===== src/rtl/l2_port_arbiter.sv =====
`default_nettype none
// ============================================================================
//  Module   : l2_port_arbiter
//  Purpose  : Shares the L2 CPU-side line port between the L1 I-cache and the
//             L1 D-cache. One 256-bit line transaction at a time, round-robin
//             on conflicts, address/write data registered at grant.
//  Options  : ARB_STATS_EN - adds grant and conflict statistics counters.
//  Revision : 1.0 - initial release
// ============================================================================
module l2_port_arbiter #(
  parameter int ADDR_W = 32,
  parameter int LINE_W = 256,
  parameter int CNT_W  = 32
) (
  input  logic              clk,
  input  logic              rst,
  input  logic              i_read,
  input  logic [ADDR_W-1:0] i_addr,
  output logic [LINE_W-1:0] i_rdata,
  output logic              i_resp,
  input  logic              d_read,
  input  logic              d_write,
  input  logic [ADDR_W-1:0] d_addr,
  input  logic [LINE_W-1:0] d_wdata,
  output logic [LINE_W-1:0] d_rdata,
  output logic              d_resp,
  output logic              l2_read,
  output logic              l2_write,
  output logic [ADDR_W-1:0] l2_addr,
  output logic [LINE_W-1:0] l2_wdata,
  input  logic [LINE_W-1:0] l2_rdata,
  input  logic              l2_resp,
  output logic [CNT_W-1:0]  i_grant_cnt,
  output logic [CNT_W-1:0]  d_grant_cnt,
  output logic [CNT_W-1:0]  conflict_cnt
);

  typedef enum logic [1:0] {
    ST_IDLE    = 2'd0,
    ST_SERVE_I = 2'd1,
    ST_SERVE_D = 2'd2,
    ST_DONE    = 2'd3
  } state_t;

  state_t            r_state;
  state_t            w_state_nxt;
  logic              r_last_d;     // 1: most recent grant went to the D-cache
  logic              r_op_write;   // latched operation of the current transaction
  logic [ADDR_W-1:0] r_addr;
  logic [LINE_W-1:0] r_wdata;
  logic [LINE_W-1:0] r_i_rdata;
  logic [LINE_W-1:0] r_d_rdata;
  logic              w_i_req;
  logic              w_d_req;
  logic              w_grant_i;
  logic              w_grant_d;
  logic              w_conflict;

  assign w_i_req    = i_read;
  assign w_d_req    = d_read | d_write;
  assign w_conflict = (r_state == ST_IDLE) && w_i_req && w_d_req;

  // Next-state, grant decision and handshake outputs
  always_comb begin
    w_state_nxt = r_state;
    w_grant_i   = 1'b0;
    w_grant_d   = 1'b0;
    l2_read     = 1'b0;
    l2_write    = 1'b0;
    i_resp      = 1'b0;
    d_resp      = 1'b0;
    case (r_state)
      ST_IDLE: begin
        // On a conflict the side that did not win last time goes first
        if (w_i_req && (!w_d_req || r_last_d)) begin
          w_grant_i   = 1'b1;
          w_state_nxt = ST_SERVE_I;
        end else if (w_d_req) begin
          w_grant_d   = 1'b1;
          w_state_nxt = ST_SERVE_D;
        end
      end
      ST_SERVE_I: begin
        l2_read  = ~r_op_write;
        l2_write = r_op_write;
        if (l2_resp) begin
          i_resp      = 1'b1;
          w_state_nxt = ST_DONE;
        end
      end
      ST_SERVE_D: begin
        l2_read  = ~r_op_write;
        l2_write = r_op_write;
        if (l2_resp) begin
          d_resp      = 1'b1;
          w_state_nxt = ST_DONE;
        end
      end
      ST_DONE: begin
        // Turnaround cycle lets the requester drop its request
        w_state_nxt = ST_IDLE;
      end
      default: begin
        w_state_nxt = ST_IDLE;
      end
    endcase
  end

  // State register and round-robin history
  always_ff @(posedge clk or negedge rst) begin
    if (!rst) begin
      r_state  <= ST_IDLE;
      r_last_d <= 1'b1;
    end else begin
      r_state <= w_state_nxt;
      if (w_grant_i) r_last_d <= 1'b0;
      if (w_grant_d) r_last_d <= 1'b1;
    end
  end

  // Request capture at grant; d_write dominates an illegal read+write request
  always_ff @(posedge clk or negedge rst) begin
    if (!rst) begin
      r_op_write <= 1'b0;
      r_addr     <= '0;
      r_wdata    <= '0;
    end else if (w_grant_i) begin
      r_op_write <= 1'b0;
      r_addr     <= i_addr;
    end else if (w_grant_d) begin
      r_op_write <= d_write;
      r_addr     <= d_addr;
      r_wdata    <= d_wdata;
    end
  end

  // Hold the last returned line per requester between completions
  always_ff @(posedge clk or negedge rst) begin
    if (!rst) begin
      r_i_rdata <= '0;
      r_d_rdata <= '0;
    end else begin
      if (i_resp) r_i_rdata <= l2_rdata;
      if (d_resp) r_d_rdata <= l2_rdata;
    end
  end

  assign l2_addr  = r_addr;
  assign l2_wdata = r_wdata;
  assign i_rdata  = i_resp ? l2_rdata : r_i_rdata;
  assign d_rdata  = d_resp ? l2_rdata : r_d_rdata;

`ifdef ARB_STATS_EN
  logic [CNT_W-1:0] r_i_grant_cnt;
  logic [CNT_W-1:0] r_d_grant_cnt;
  logic [CNT_W-1:0] r_conflict_cnt;
  localparam logic [CNT_W-1:0] c_one = {{(CNT_W-1){1'b0}}, 1'b1};

  // Free-running statistics, wrapping naturally at 2^CNT_W
  always_ff @(posedge clk or negedge rst) begin
    if (!rst) begin
      r_i_grant_cnt  <= '0;
      r_d_grant_cnt  <= '0;
      r_conflict_cnt <= '0;
    end else begin
      if (w_grant_i)  r_i_grant_cnt  <= r_i_grant_cnt + c_one;
      if (w_grant_d)  r_d_grant_cnt  <= r_d_grant_cnt + c_one;
      if (w_conflict) r_conflict_cnt <= r_conflict_cnt + c_one;
    end
  end

  assign i_grant_cnt  = r_i_grant_cnt;
  assign d_grant_cnt  = r_d_grant_cnt;
  assign conflict_cnt = r_conflict_cnt;
`else
  logic w_unused_conflict;
  assign w_unused_conflict = w_conflict;
  assign i_grant_cnt       = '0;
  assign d_grant_cnt       = '0;
  assign conflict_cnt      = '0;
`endif

endmodule
`default_nettype wire


===== config.mk =====
export PLATFORM = asap7
export DESIGN_NAME = l2_port_arbiter
export DESIGN_NICKNAME = d
export VERILOG_FILES = /design/src/rtl/l2_port_arbiter.sv
export SDC_FILE = /design/constraint.sdc
export NUM_CORES = 1
export LEC_CHECK = 0
export ABC_CLOCK_PERIOD_IN_PS = 240
export BUFFER_PORTS_ARGS = -buffer_cell BUFx2_ASAP7_75t_R
export CAP_MARGIN = 20
export CORE_AREA = 1 1 49.8 50
export CORNER = TC
export CTS_BUF_LIST = BUFx4_ASAP7_75t_R BUFx8_ASAP7_75t_R
export DETAILED_ROUTE_END_ITERATION = 16
export DIE_AREA = 0 0 50.8 51
export GPL_TIMING_DRIVEN = 0
export PLACE_DENSITY = 0.4
export REMOVE_ABC_BUFFERS = 1
export SLEW_MARGIN = 20
export SYNTH_ARGS = -nofsm -noshare
export SYNTH_HDL_FRONTEND = slang
export SYNTH_SLANG_ARGS = --single-unit
export TNS_END_PERCENT = 30

===== constraint.sdc =====
# times in ps, capacitances in fF
create_clock -name clk -period 240 [get_ports clk]
set_input_delay 12 -clock clk [delete_from_list [all_inputs] [get_ports clk]]
set_output_delay 12 -clock clk [all_outputs]
set_load 2 [all_outputs]

==> results of run 1 <==
==> cell type report <==
type | count | area share
clock buffer | 165 | 0.0289
clock inverter | 19 | 0.00202
inverter | 296 | 0.0142
multi-input combinational | 1592 | 0.174
sequential | 804 | 0.334
tap | 453 | 0.0145
tie | 900 | 0.0432
timing repair buffer | 4287 | 0.389
==> placed cells by master (no fill, tap or decap) <==
cell / netlist / layout
AND3x1: 255 / 255
INVx2: 2 / 13
BUFx24: 0 / 11
BUFx10: 0 / 16
TIELOx1: 1 / 96
BUFx4: 0 / 36
BUFx2: 176 / 3824
OR3x4: 0 / 1
AO222x2: 32 / 32
CKINVDCx6p67: 0 / 2
OR3x2: 0 / 1
INVx4: 0 / 3
AO22x1: 1 / 1
AND2x4: 1 / 1
BUFx6f: 10 / 119
NAND2x1: 509 / 390
AO21x2: 91 / 92
BUFx4f: 22 / 7
NOR2x1: 10 / 10
OAI21x1: 1 / 1
DFFASRHQNx1: 804 / 804
AO221x1: 1 / 1
OA21x2: 508 / 508
OR2x2: 3 / 3
BUFx16f: 0 / 50
TIEHIx1: 1 / 804
BUFx12f: 24 / 54
INVx3: 0 / 4
AND2x2: 2 / 2
BUFx8: 0 / 143
NAND2x2: 0 / 119
INVx1: 294 / 293
AO211x2: 1 / 1
BUFx3: 72 / 188
BUFx12: 0 / 4
AO21x1: 174 / 173
XNOR2x2: 1 / 1
==> power groups by stage <==
stage	logic (uW)	clock network (uW)	registers, uW
after global routing	14100	3890	7690
after floorplan	4620	0	6330
after detailed placement	11300	0	7600
final	13600	3690	7610
after CTS	12700	3750	7580
after global placement	6100	0	5920
==> per-layer routing <==
metal  part of all wire  track usage  vias to the layer above  wire (um)
M7               0.0028      0.00136                        -         66
M3                 0.49        0.197                     3711      11500
M1                    -            -                    18700          -
M4                 0.13       0.0644                     1026       3120
M6              0.00034            0                       12          8
M2                 0.33        0.191                    28700       7670
M5                0.052       0.0409                       28       1210
==> state kept, by name, summed over array words and instances, names as in the netlist <==
| signal | count |
|---|---|
| l2_wdata | 256 |
| r_d_rdata | 256 |
| r_i_rdata | 256 |
| l2_addr | 32 |
| r_state | 2 |
| r_last_d | 1 |
| r_op_write | 1 |
==> repair_timing <==
item                                    in CTS  in global routing
setup buffers                              109                 61
endpoints found under the setup margin    1377               1710
hold buffers                              1173               1420
pin swaps                                    9                 13
gates cloned                                30                  8
endpoints found under the hold margin     1046                511
==> per-stage QoR <==
step | utilization | std cells | total power, uW | setup TNS (ps) | hold WS (ps)
final | 0.383 | 8516 | 24900 | -244188 | -32.0
after CTS | 0.333 | 7028 | 24000 | -219351 | -92.8
after global placement | 0.261 | 5430 | 12000 | -3745040 | 42.1
after global routing | 0.383 | 8516 | 25700 | -259348 | -49.3
after detailed placement | 0.274 | 5532 | 18900 | -213128 | 30.2
after floorplan | - | 3592 | 10900 | -1910540 | -14.7
==> worst max-delay path by stage <==
stage	slack, ps	startpoint	to	cells past startpoint
3_3_place_gp	-2763	r_state[0]$_DFFE_PN0P_	d_rdata[235]	5
5_1_grt	-304	r_state[0]$_DFFE_PN0P_	d_rdata[6]	16
3_5_place_dp	-320	r_state[0]$_DFFE_PN0P_	d_rdata[154]	15
6_report	-276	r_state[0]$_DFFE_PN0P_	d_rdata[3]	16
4_1_cts	-292	r_state[0]$_DFFE_PN0P_	d_rdata[154]	16
2_1_floorplan	-2075	r_state[0]$_DFFE_PN0P_	r_state[0]$_DFFE_PN0P_	4
==> cells by family (layout without fill, tap and decap cells) <==
logic type	Yosys count	count (layout)
other	2	900
AO/OA/AOI/OAI	809	809
XOR/XNOR	1	1
flip-flops	804	804
buffers and inverters	600	4767
AND/OR/NAND/NOR	782	782
==> critical path: stages (launching register included) <==
cell and delay [ps]:
DFFASRHQNx1 61, BUFx3 23, INVx2 7, OR3x2 40
BUFx16f 25, BUFx16f 19, BUFx12f 17, BUFx12f 17
BUFx12f 16, BUFx16f 19, BUFx16f 19, BUFx16f 20
BUFx16f 21, BUFx16f 22, NAND2x2 14, OA21x2 25
BUFx6f 18
==> results_dict.tcl, run 1 <==
set metrics [dict create \
    drt_iter0_markers 867 \
    cap_violations 0 \
    drc_errors 0 \
    worstSetupEndpointType "output pin" \
    worst_slack_ps -276 \
    reg2reg_slack_ps -256 \
    async_flop_share 1.00 \
    cts_sinks 804 \
    tightest_slew_ps 219 \
    min_delay_path_depth 4 \
    regArea_um2 305 \
    fillers 11700 \
    syn_area_um2 499 \
    cts_buffers 108 \
    synth_compound_gate_area_share 0.166 \
    io_buffers 1385 \
    critPathKind "reg -> out" \
    vias_per_cell 6.13 \
    dieArea_mm2 0.00259 \
    finClkSkew_ps 7.53 \
    routed_wirelength_mm 23.5 \
    fmax_mhz 1940 \
    synth_xor_area_frac 0.000322 \
    synth.largest_area_cell "DFFASRHQNx1" \
    final_nets 8571 \
    die_y_um 51 \
    htree_levels 3 \
    yosys.area_share.simple 0.137 \
    grt_overflow 0 \
    hold_start "d_addr[14]" \
    synthTopCellsByArea "DFFASRHQNx1 (61%), OA21x2 (10%), NAND2x1 (8.9%), AND3x1 (4.5%), AO21x1 (3.1%)" \
    hold_slack_ps -32.0 \
    finalCritPeriodShare 2.15 \
    pwr-share-comb 0.546 \
    dieWidth_um 50.8 \
    swShare 0.357 \
    fin_crit_ps 516 \
    cellLeakagePower_uw 0.744 \
    seq_power_share 0.306 \
    dp_hpwl_mm 17.3 \
    io_pins 1482 \
    first_pass_iters 4 \
    setup_viol 1678 \
    cp.arrival_ps 504 \
    hold_class "in -> reg" \
    status "complete, but fails checks" \
    ir_drop_mv 11.8 \
    preCtsSetupSlack_ps -320 \
    timing.rr.start "r_state[0]$_DFFE_PN0P_" \
    cell_internal_pwr_uw 16000 \
    clockBufferDepth 3 \
    maxSlewHeadroom 0.317 \
    path_max_fanout 6 \
    start_util 0.209 \
    clk_pin_slew_worst_paths_ps 16 \
    drive_above_1_share 0.649 \
    synth_common_cells "DFFASRHQNx1 (804), NAND2x1 (509), OA21x2 (508), INVx1 (294), AND3x1 (255)" \
    synth_top_area_frac 0.611 \
    gp_congestion 0.630 \
    vias 52200 \
    clkLatencyLatePin_ps 104 \
    yosysMostFrequentCell "DFFASRHQNx1" \
    synthAdderAreaFrac 0 \
    final_hold_viol_count 138 \
    multiInputGateArea_um2 158 \
    synth_cell_types 26 \
    fp.coreArea_mm2 0.00238 \
    grt_pass1_wl_mm 30.2 \
    powerDensity_mw_per_mm2 27300 \
    synth_seq_cells 804 \
    place_area_um2 653 \
    stdcell_area_um2 912 \
    ys.warnings.count 1 \
    r2r_end "l2_wdata[115]$_DFFE_PN0P_" \
    maxSlewViolCount 0 \
    synthFlopType "DFFASRHQNx1" \
    ant_nets 0 \
    worstSetupStartpointType "flop" \
    grt_max_degree 81 \
    yosysSeqAreaShare 0.611 \
    rsz0062_at_grt "true" \
    synthToLayoutAreaGrowth_pct 82.9 \
    synth_comb_area_leader "compound AO/OA/AOI/OAI gates" \
    ff2ff_path_depth 14 \
    cts_tree "done" \
    switching_power_uw 8880 \
    rows 181 \
    avgSynthCellArea_um2 0.166 \
    grt_pass1_vias 41000 \
    violations "hold timing, setup timing" \
    min_to "l2_addr[14]$_DFFE_PN0P_" \
    cts_root_buf "BUFx8" \
    diodes 0 \
    p_clk_frac 0.148 \
    synthCells 2998 \
    grt_util_all_layers 0.100 \
    routedWlPerCell_um 2.76 \
    required_ps 228 \
]
Note: power is estimated with default switching activity, not from simulation.
==> run 2, diff against run 1 <==
--- a/config.mk
+++ b/config.mk
@@ -5,7 +5,7 @@
 export SDC_FILE = /design/constraint.sdc
 export NUM_CORES = 1
 export LEC_CHECK = 0
-export ABC_CLOCK_PERIOD_IN_PS = 240
+export ABC_CLOCK_PERIOD_IN_PS = 571
 export BUFFER_PORTS_ARGS = -buffer_cell BUFx2_ASAP7_75t_R
 export CAP_MARGIN = 20
 export CORE_AREA = 1 1 49.8 50
@@ -14,7 +14,7 @@
 export DETAILED_ROUTE_END_ITERATION = 16
 export DIE_AREA = 0 0 50.8 51
 export GPL_TIMING_DRIVEN = 0
-export PLACE_DENSITY = 0.4
+export PLACE_DENSITY = 0.39
 export REMOVE_ABC_BUFFERS = 1
 export SLEW_MARGIN = 20
 export SYNTH_ARGS = -nofsm -noshare
==> constraint.sdc (replaced) <==
# times in ps, capacitances in fF
create_clock -name clk -period 571 [get_ports clk]
set_input_delay 28.55 -clock clk [delete_from_list [all_inputs] [get_ports clk]]
set_output_delay 28.55 -clock clk [all_outputs]
set_load 2 [all_outputs]
==> run 2 against run 1 <==
Net effect:
- the run ends with hold timing unresolved
- non-clock buffer count down 254
- sequential cell count unchanged
- combinational power fell by 58%
- highest routed layer unchanged
- die area unchanged
- cell area is 4.7% lower
- register-to-register slack improved by 290 ps
==> results_dict.tcl, run 2 (synthesis gave the netlist of run 1 again) <==
set metrics [dict create \
    status "complete, but fails checks" \
    violations "hold timing" \
    fmax_mhz 1830 \
    clk_pin_slew_worst_paths_ps 14 \
    io_buffers 1385 \
    worstSetupStartpointType "flop" \
    cellLeakagePower_uw 0.686 \
    reg2reg_slack_ps 38 \
    grt_pass1_wl_mm 29.0 \
    hold_slack_ps -36.1 \
    finalCritPeriodShare 0.958 \
    drive_above_1_share 0.623 \
    wl_m2_mm 7.45 \
    setup_viol 0 \
    preCtsSetupSlack_ps 18.5 \
    cp.arrival_ps 518 \
    hold_class "in -> reg" \
    fp.coreArea_mm2 0.00238 \
    dieArea_mm2 0.00259 \
    grt_util_all_layers 0.0955 \
    cts_sinks 804 \
    grt_overflow 0 \
    cts_tree "done" \
    routedWlPerCell_um 2.67 \
    fillers 12300 \
    clockBufferDepth 3 \
    tightest_slew_ps 214 \
    path_max_fanout 69 \
    diodes 0 \
    drt_iter0_markers 758 \
    worst_slack_ps 24.0 \
    first_pass_iters 5 \
    ff2ff_path_depth 13 \
    grt_pass1_vias 39500 \
    final_hold_viol_count 52 \
    worstSetupEndpointType "output pin" \
    grt_max_degree 77 \
    gp_congestion 0.617 \
    powerDensity_mw_per_mm2 12000 \
    cts_buffers 108 \
    vias 49900 \
    clkLatencyLatePin_ps 105 \
    cts_root_buf "BUFx8" \
    startpoint "r_state[0]$_DFFE_PN0P_" \
    final_cell_mix "BUFx2 (3,907), DFFASRHQNx1 (804), TIEHIx1 (804)" \
    crit_end "i_rdata[51]" \
    dieWidth_um 50.8 \
    wl_m3_mm 10.6 \
    timing.rr.start "r_state[1]$_DFFE_PN0P_" \
    rsz0062_at_grt "true" \
    finClkSkew_ps 8.87 \
    dp_hpwl_mm 17.0 \
    vias_per_cell 6.04 \
    cap_violations 0 \
    critPathKind "reg -> out" \
    r2r_end "l2_addr[19]$_DFFE_PN0P_" \
    required_ps 542 \
    htree_levels 3 \
    ant_nets 0 \
    routed_wirelength_mm 22.1 \
    final_nets 8317 \
    rows 181 \
    drc_errors 0 \
    maxSlewHeadroom 0.331 \
    fin_total_pwr_uw 10400 \
    final_common_cell "BUFx2" \
    die_y_um 51 \
    fin_crit_ps 547 \
    start_util 0.209 \
    wl_m4_mm 2.84 \
    ir_drop_mv 3.99 \
    maxSlewViolCount 0 \
    regArea_um2 305 \
    synthToLayoutAreaGrowth_pct 74.3 \
    io_pins 1482 \
    multiInputGateArea_um2 152 \
]
-- run 2: cell types whose count changed in the layout (fill, tap and decap cells not counted), sizes merged --
| cell | change |
|---|---|
| INV | -7 |
| BUF | -246 |
-- run 2: power by group --
part	internal [uW]	switching, uW
combinational	2980	2720
sequential	2860	299
clock	902	660
total	6740	3680
-- run 2: final cells by class --
type,instances,share of cell area
Sequential cell,804,0.351
Multi-Input combinational cell,1592,0.174
Clock buffer,173,0.0311
Clock inverter,12,0.00180
Tap cell,453,0.0152
Tie cell,900,0.0453
Inverter,296,0.0149
Timing Repair Buffer,4033,0.366
-- run 2: worst min path at each step --
stage,start,endpoint,depth (start not counted)
3_3_place_gp,l2_rdata[54],r_d_rdata[54]$_DFF_PN0_,2
3_5_place_dp,rst,l2_wdata[236]$_DFFE_PN0P_,1
2_1_floorplan,rst,r_last_d$_DFFE_PN1P_,0
4_1_cts,d_addr[10],l2_addr[10]$_DFFE_PN0P_,2
5_1_grt,d_wdata[4],l2_wdata[4]$_DFFE_PN0P_,3
6_report,d_wdata[4],l2_wdata[4]$_DFFE_PN0P_,3
-- run 2: through the flow --
step,utilization,std cells,cell area (um^2),TNS [ps]
floorplan,-,3592,508,-1494980
finish,0.365,8263,869,0
global route,0.365,8263,869,-19.3
global placement,0.261,5430,623,-3057170
CTS,0.321,6866,765,0
detailed placement,0.274,5534,653,0
-- run 2: repair_timing --
item,in CTS,in global routing
endpoints found under the setup margin,102,72
gates cloned,0,8
setup buffers,6,8
hold buffers,1145,1379
endpoints found under the hold margin,969,477
pin swaps,2,1
resized for setup,0,18
-- run 2: routing by layer --
metal	GRT usage	up-vias	part of all wire
M1	-	18200	-
M2	0.185	27400	0.34
M3	0.184	3253	0.48
M4	0.0618	991	0.13
M5	0.0405	8	0.053
M6	0.0000235	2	0.000045
M7	0.00144	-	0.00045
-- run 2: worst max-delay path, cell delays in order, from the launching register on --
cell	delay (ps)
DFFASRHQNx1	73
OR3x2	49
BUFx16f	28
BUFx16f	61
BUFx16f	27
BUFx16f	26
NAND2x1	17
OA21x2	26
BUFx2	22
==> run 3, diff against run 2 <==
--- a/config.mk
+++ b/config.mk
@@ -14,6 +14,7 @@
 export DETAILED_ROUTE_END_ITERATION = 16
 export DIE_AREA = 0 0 50.8 51
 export GPL_TIMING_DRIVEN = 0
+export MAX_ROUTING_LAYER = M5
 export PLACE_DENSITY = 0.39
 export REMOVE_ABC_BUFFERS = 1
 export SLEW_MARGIN = 20
==> run 3 against run 2 <==
Net effect:
- the flow still finishes with violations (hold timing)
- clock power about the same
- critical path depth rose by 2
- total power up 0.27%
==> results_dict.tcl, run 3 (synthesis gave the netlist of run 1 again) <==
set metrics [dict create \
    status "complete, but fails checks" \
    violations "hold timing" \
    cp.arrival_ps 527 \
    wl_m4_mm 2.62 \
    ff2ff_path_depth 13 \
    drt_iter0_markers 769 \
    path_max_fanout 42 \
    cap_violations 0 \
    worstSetupEndpointType "output pin" \
    multiInputGateArea_um2 152 \
    critPathKind "reg -> out" \
    cts_tree "done" \
    cellLeakagePower_uw 0.688 \
    final_cell_mix "BUFx2 (3,912), DFFASRHQNx1 (804), TIEHIx1 (804)" \
    clkLatencyLatePin_ps 104 \
    worstSetupStartpointType "flop" \
    grt_overflow 0 \
    routedWlPerCell_um 2.68 \
    powerDensity_mw_per_mm2 12000 \
    io_pins 1482 \
    finClkSkew_ps 8.83 \
    maxSlewViolCount 0 \
    die_y_um 51 \
    r2r_end "l2_addr[19]$_DFFE_PN0P_" \
    vias_per_cell 6.03 \
    final_common_cell "BUFx2" \
    grt_pass1_vias 39400 \
    reg2reg_slack_ps 37 \
    ir_drop_mv 4.00 \
    start_util 0.209 \
    min_to "r_op_write$_DFFE_PN0P_" \
    setup_viol 0 \
    io_buffers 1385 \
    wl_m2_mm 7.69 \
    fillers 12300 \
    first_pass_iters 4 \
    hold_class "in -> reg" \
    hold_slack_ps -28.7 \
    grt_max_degree 77 \
    grt_pass1_wl_mm 29.0 \
    fin_crit_ps 555 \
    regArea_um2 305 \
    vias 49900 \
    final_hold_viol_count 52 \
    clk_pin_slew_worst_paths_ps 17 \
    grt_util_all_layers 0.125 \
    maxSlewHeadroom 0.348 \
    drive_above_1_share 0.624 \
    cts_root_buf "BUFx8" \
    cts_sinks 804 \
    fp.coreArea_mm2 0.00238 \
    rsz0062_at_grt "true" \
    fmax_mhz 1800 \
    dieArea_mm2 0.00259 \
    rows 181 \
    min_delay_path_depth 4 \
    fin_cells 8280 \
    diodes 0 \
    routed_wirelength_mm 22.2 \
    drc_errors 0 \
    ant_nets 0 \
    clockBufferDepth 3 \
    gp_congestion 0.693 \
    timing.rr.start "r_state[1]$_DFFE_PN0P_" \
    final_nets 8334 \
    cts_buffers 108 \
    hold_start "d_read" \
    synthToLayoutAreaGrowth_pct 74.6 \
    tightest_slew_ps 209 \
    wl_m3_mm 10.7 \
    finalCritPeriodShare 0.973 \
    fin_tns_setup_ps 0 \
    htree_levels 3 \
    dieWidth_um 50.8 \
    dp_cells 5534 \
    required_ps 542 \
    dp_hpwl_mm 17.0 \
]
[run 3: changes by cell type in the layout (fill, tap and decap cells not counted)]
cell,before,now
BUFx12,8,9
BUFx10,5,7
BUFx2,3907,3912
BUFx3,14,22
BUFx6f,7,6
BUFx16f,43,41
BUFx8,133,136
BUFx4f,0,1
[run 3: cell type report]
| cell class | count | share of cell area |
|---|---|---|
| Multi-Input combinational cell | 1592 | 0.174 |
| Clock inverter | 12 | 0.00179 |
| Timing Repair Buffer | 4050 | 0.368 |
| Tie cell | 900 | 0.0452 |
| Inverter | 296 | 0.0149 |
| Sequential cell | 804 | 0.350 |
| Clock buffer | 173 | 0.0310 |
| Tap cell | 453 | 0.0152 |
[run 3: critical path: stages, from the launching register on]
cell,delay (ps)
DFFASRHQNx1,71
INVx2,13
OR3x2,41
BUFx16f,26
BUFx12f,24
BUFx16f,48
BUFx16f,25
BUFx16f,42
NAND2x1,11
OA21x2,25
BUFx2,23
[run 3: metal layers]
| layer | part of all wire | track usage | vias to the layer above |
|---|---|---|---|
| M7 | 0 | - | - |
| M6 | 0 | - | 0 |
| M5 | 0.051 | 0.0376 | 0 |
| M4 | 0.12 | 0.0575 | 983 |
| M3 | 0.48 | 0.187 | 3178 |
| M2 | 0.35 | 0.190 | 27500 |
| M1 | - | - | 18200 |
[run 3: how the worst max path moves through the flow]
stage / from / end / slack [ps] / cells past startpoint
final: r_state[0]$_DFFE_PN0P_ / d_rdata[37] / 16 / 10
after global routing: r_state[0]$_DFFE_PN0P_ / d_rdata[58] / -12 / 10
after CTS: r_state[0]$_DFFE_PN0P_ / i_rdata[213] / 2 / 9
after detailed placement: r_state[1]$_DFFE_PN0P_ / l2_addr[19]$_DFFE_PN0P_ / 18 / 9
after global placement: r_state[0]$_DFFE_PN0P_ / d_rdata[231] / -2450 / 5
after floorplan: r_state[0]$_DFFE_PN0P_ / d_rdata[221] / -1760 / 4
[run 3: report_power, final]
group	total, uW	switching (uW)	internal, uW	leakage (uW)
Sequential	3160	299	2860	0.147
Combinational	5730	2730	2990	0.504
Clock	1560	660	902	0.0373
[run 3: metrics by stage]
stage | worst slack, ps | util | area [um^2] | total power (uW)
finish | 15.6 | 0.365 | 870 | 10400
global route | -12.2 | 0.365 | 870 | 10800
CTS | 1.66 | 0.321 | 765 | 9860
detailed placement | 18.3 | 0.274 | 653 | 7930
global placement | -2450 | 0.261 | 623 | 7000
floorplan | -1760 | - | 508 | 6170
[run 3: what timing repair did]
action	4_1_cts	5_1_grt
setup endpoints to repair	102	72
setup buffers	6	17
gates resized for setup	0	18
gates cloned	0	13
endpoints found under the hold margin	969	480
pin swaps	2	1
hold buffers	1147	1381
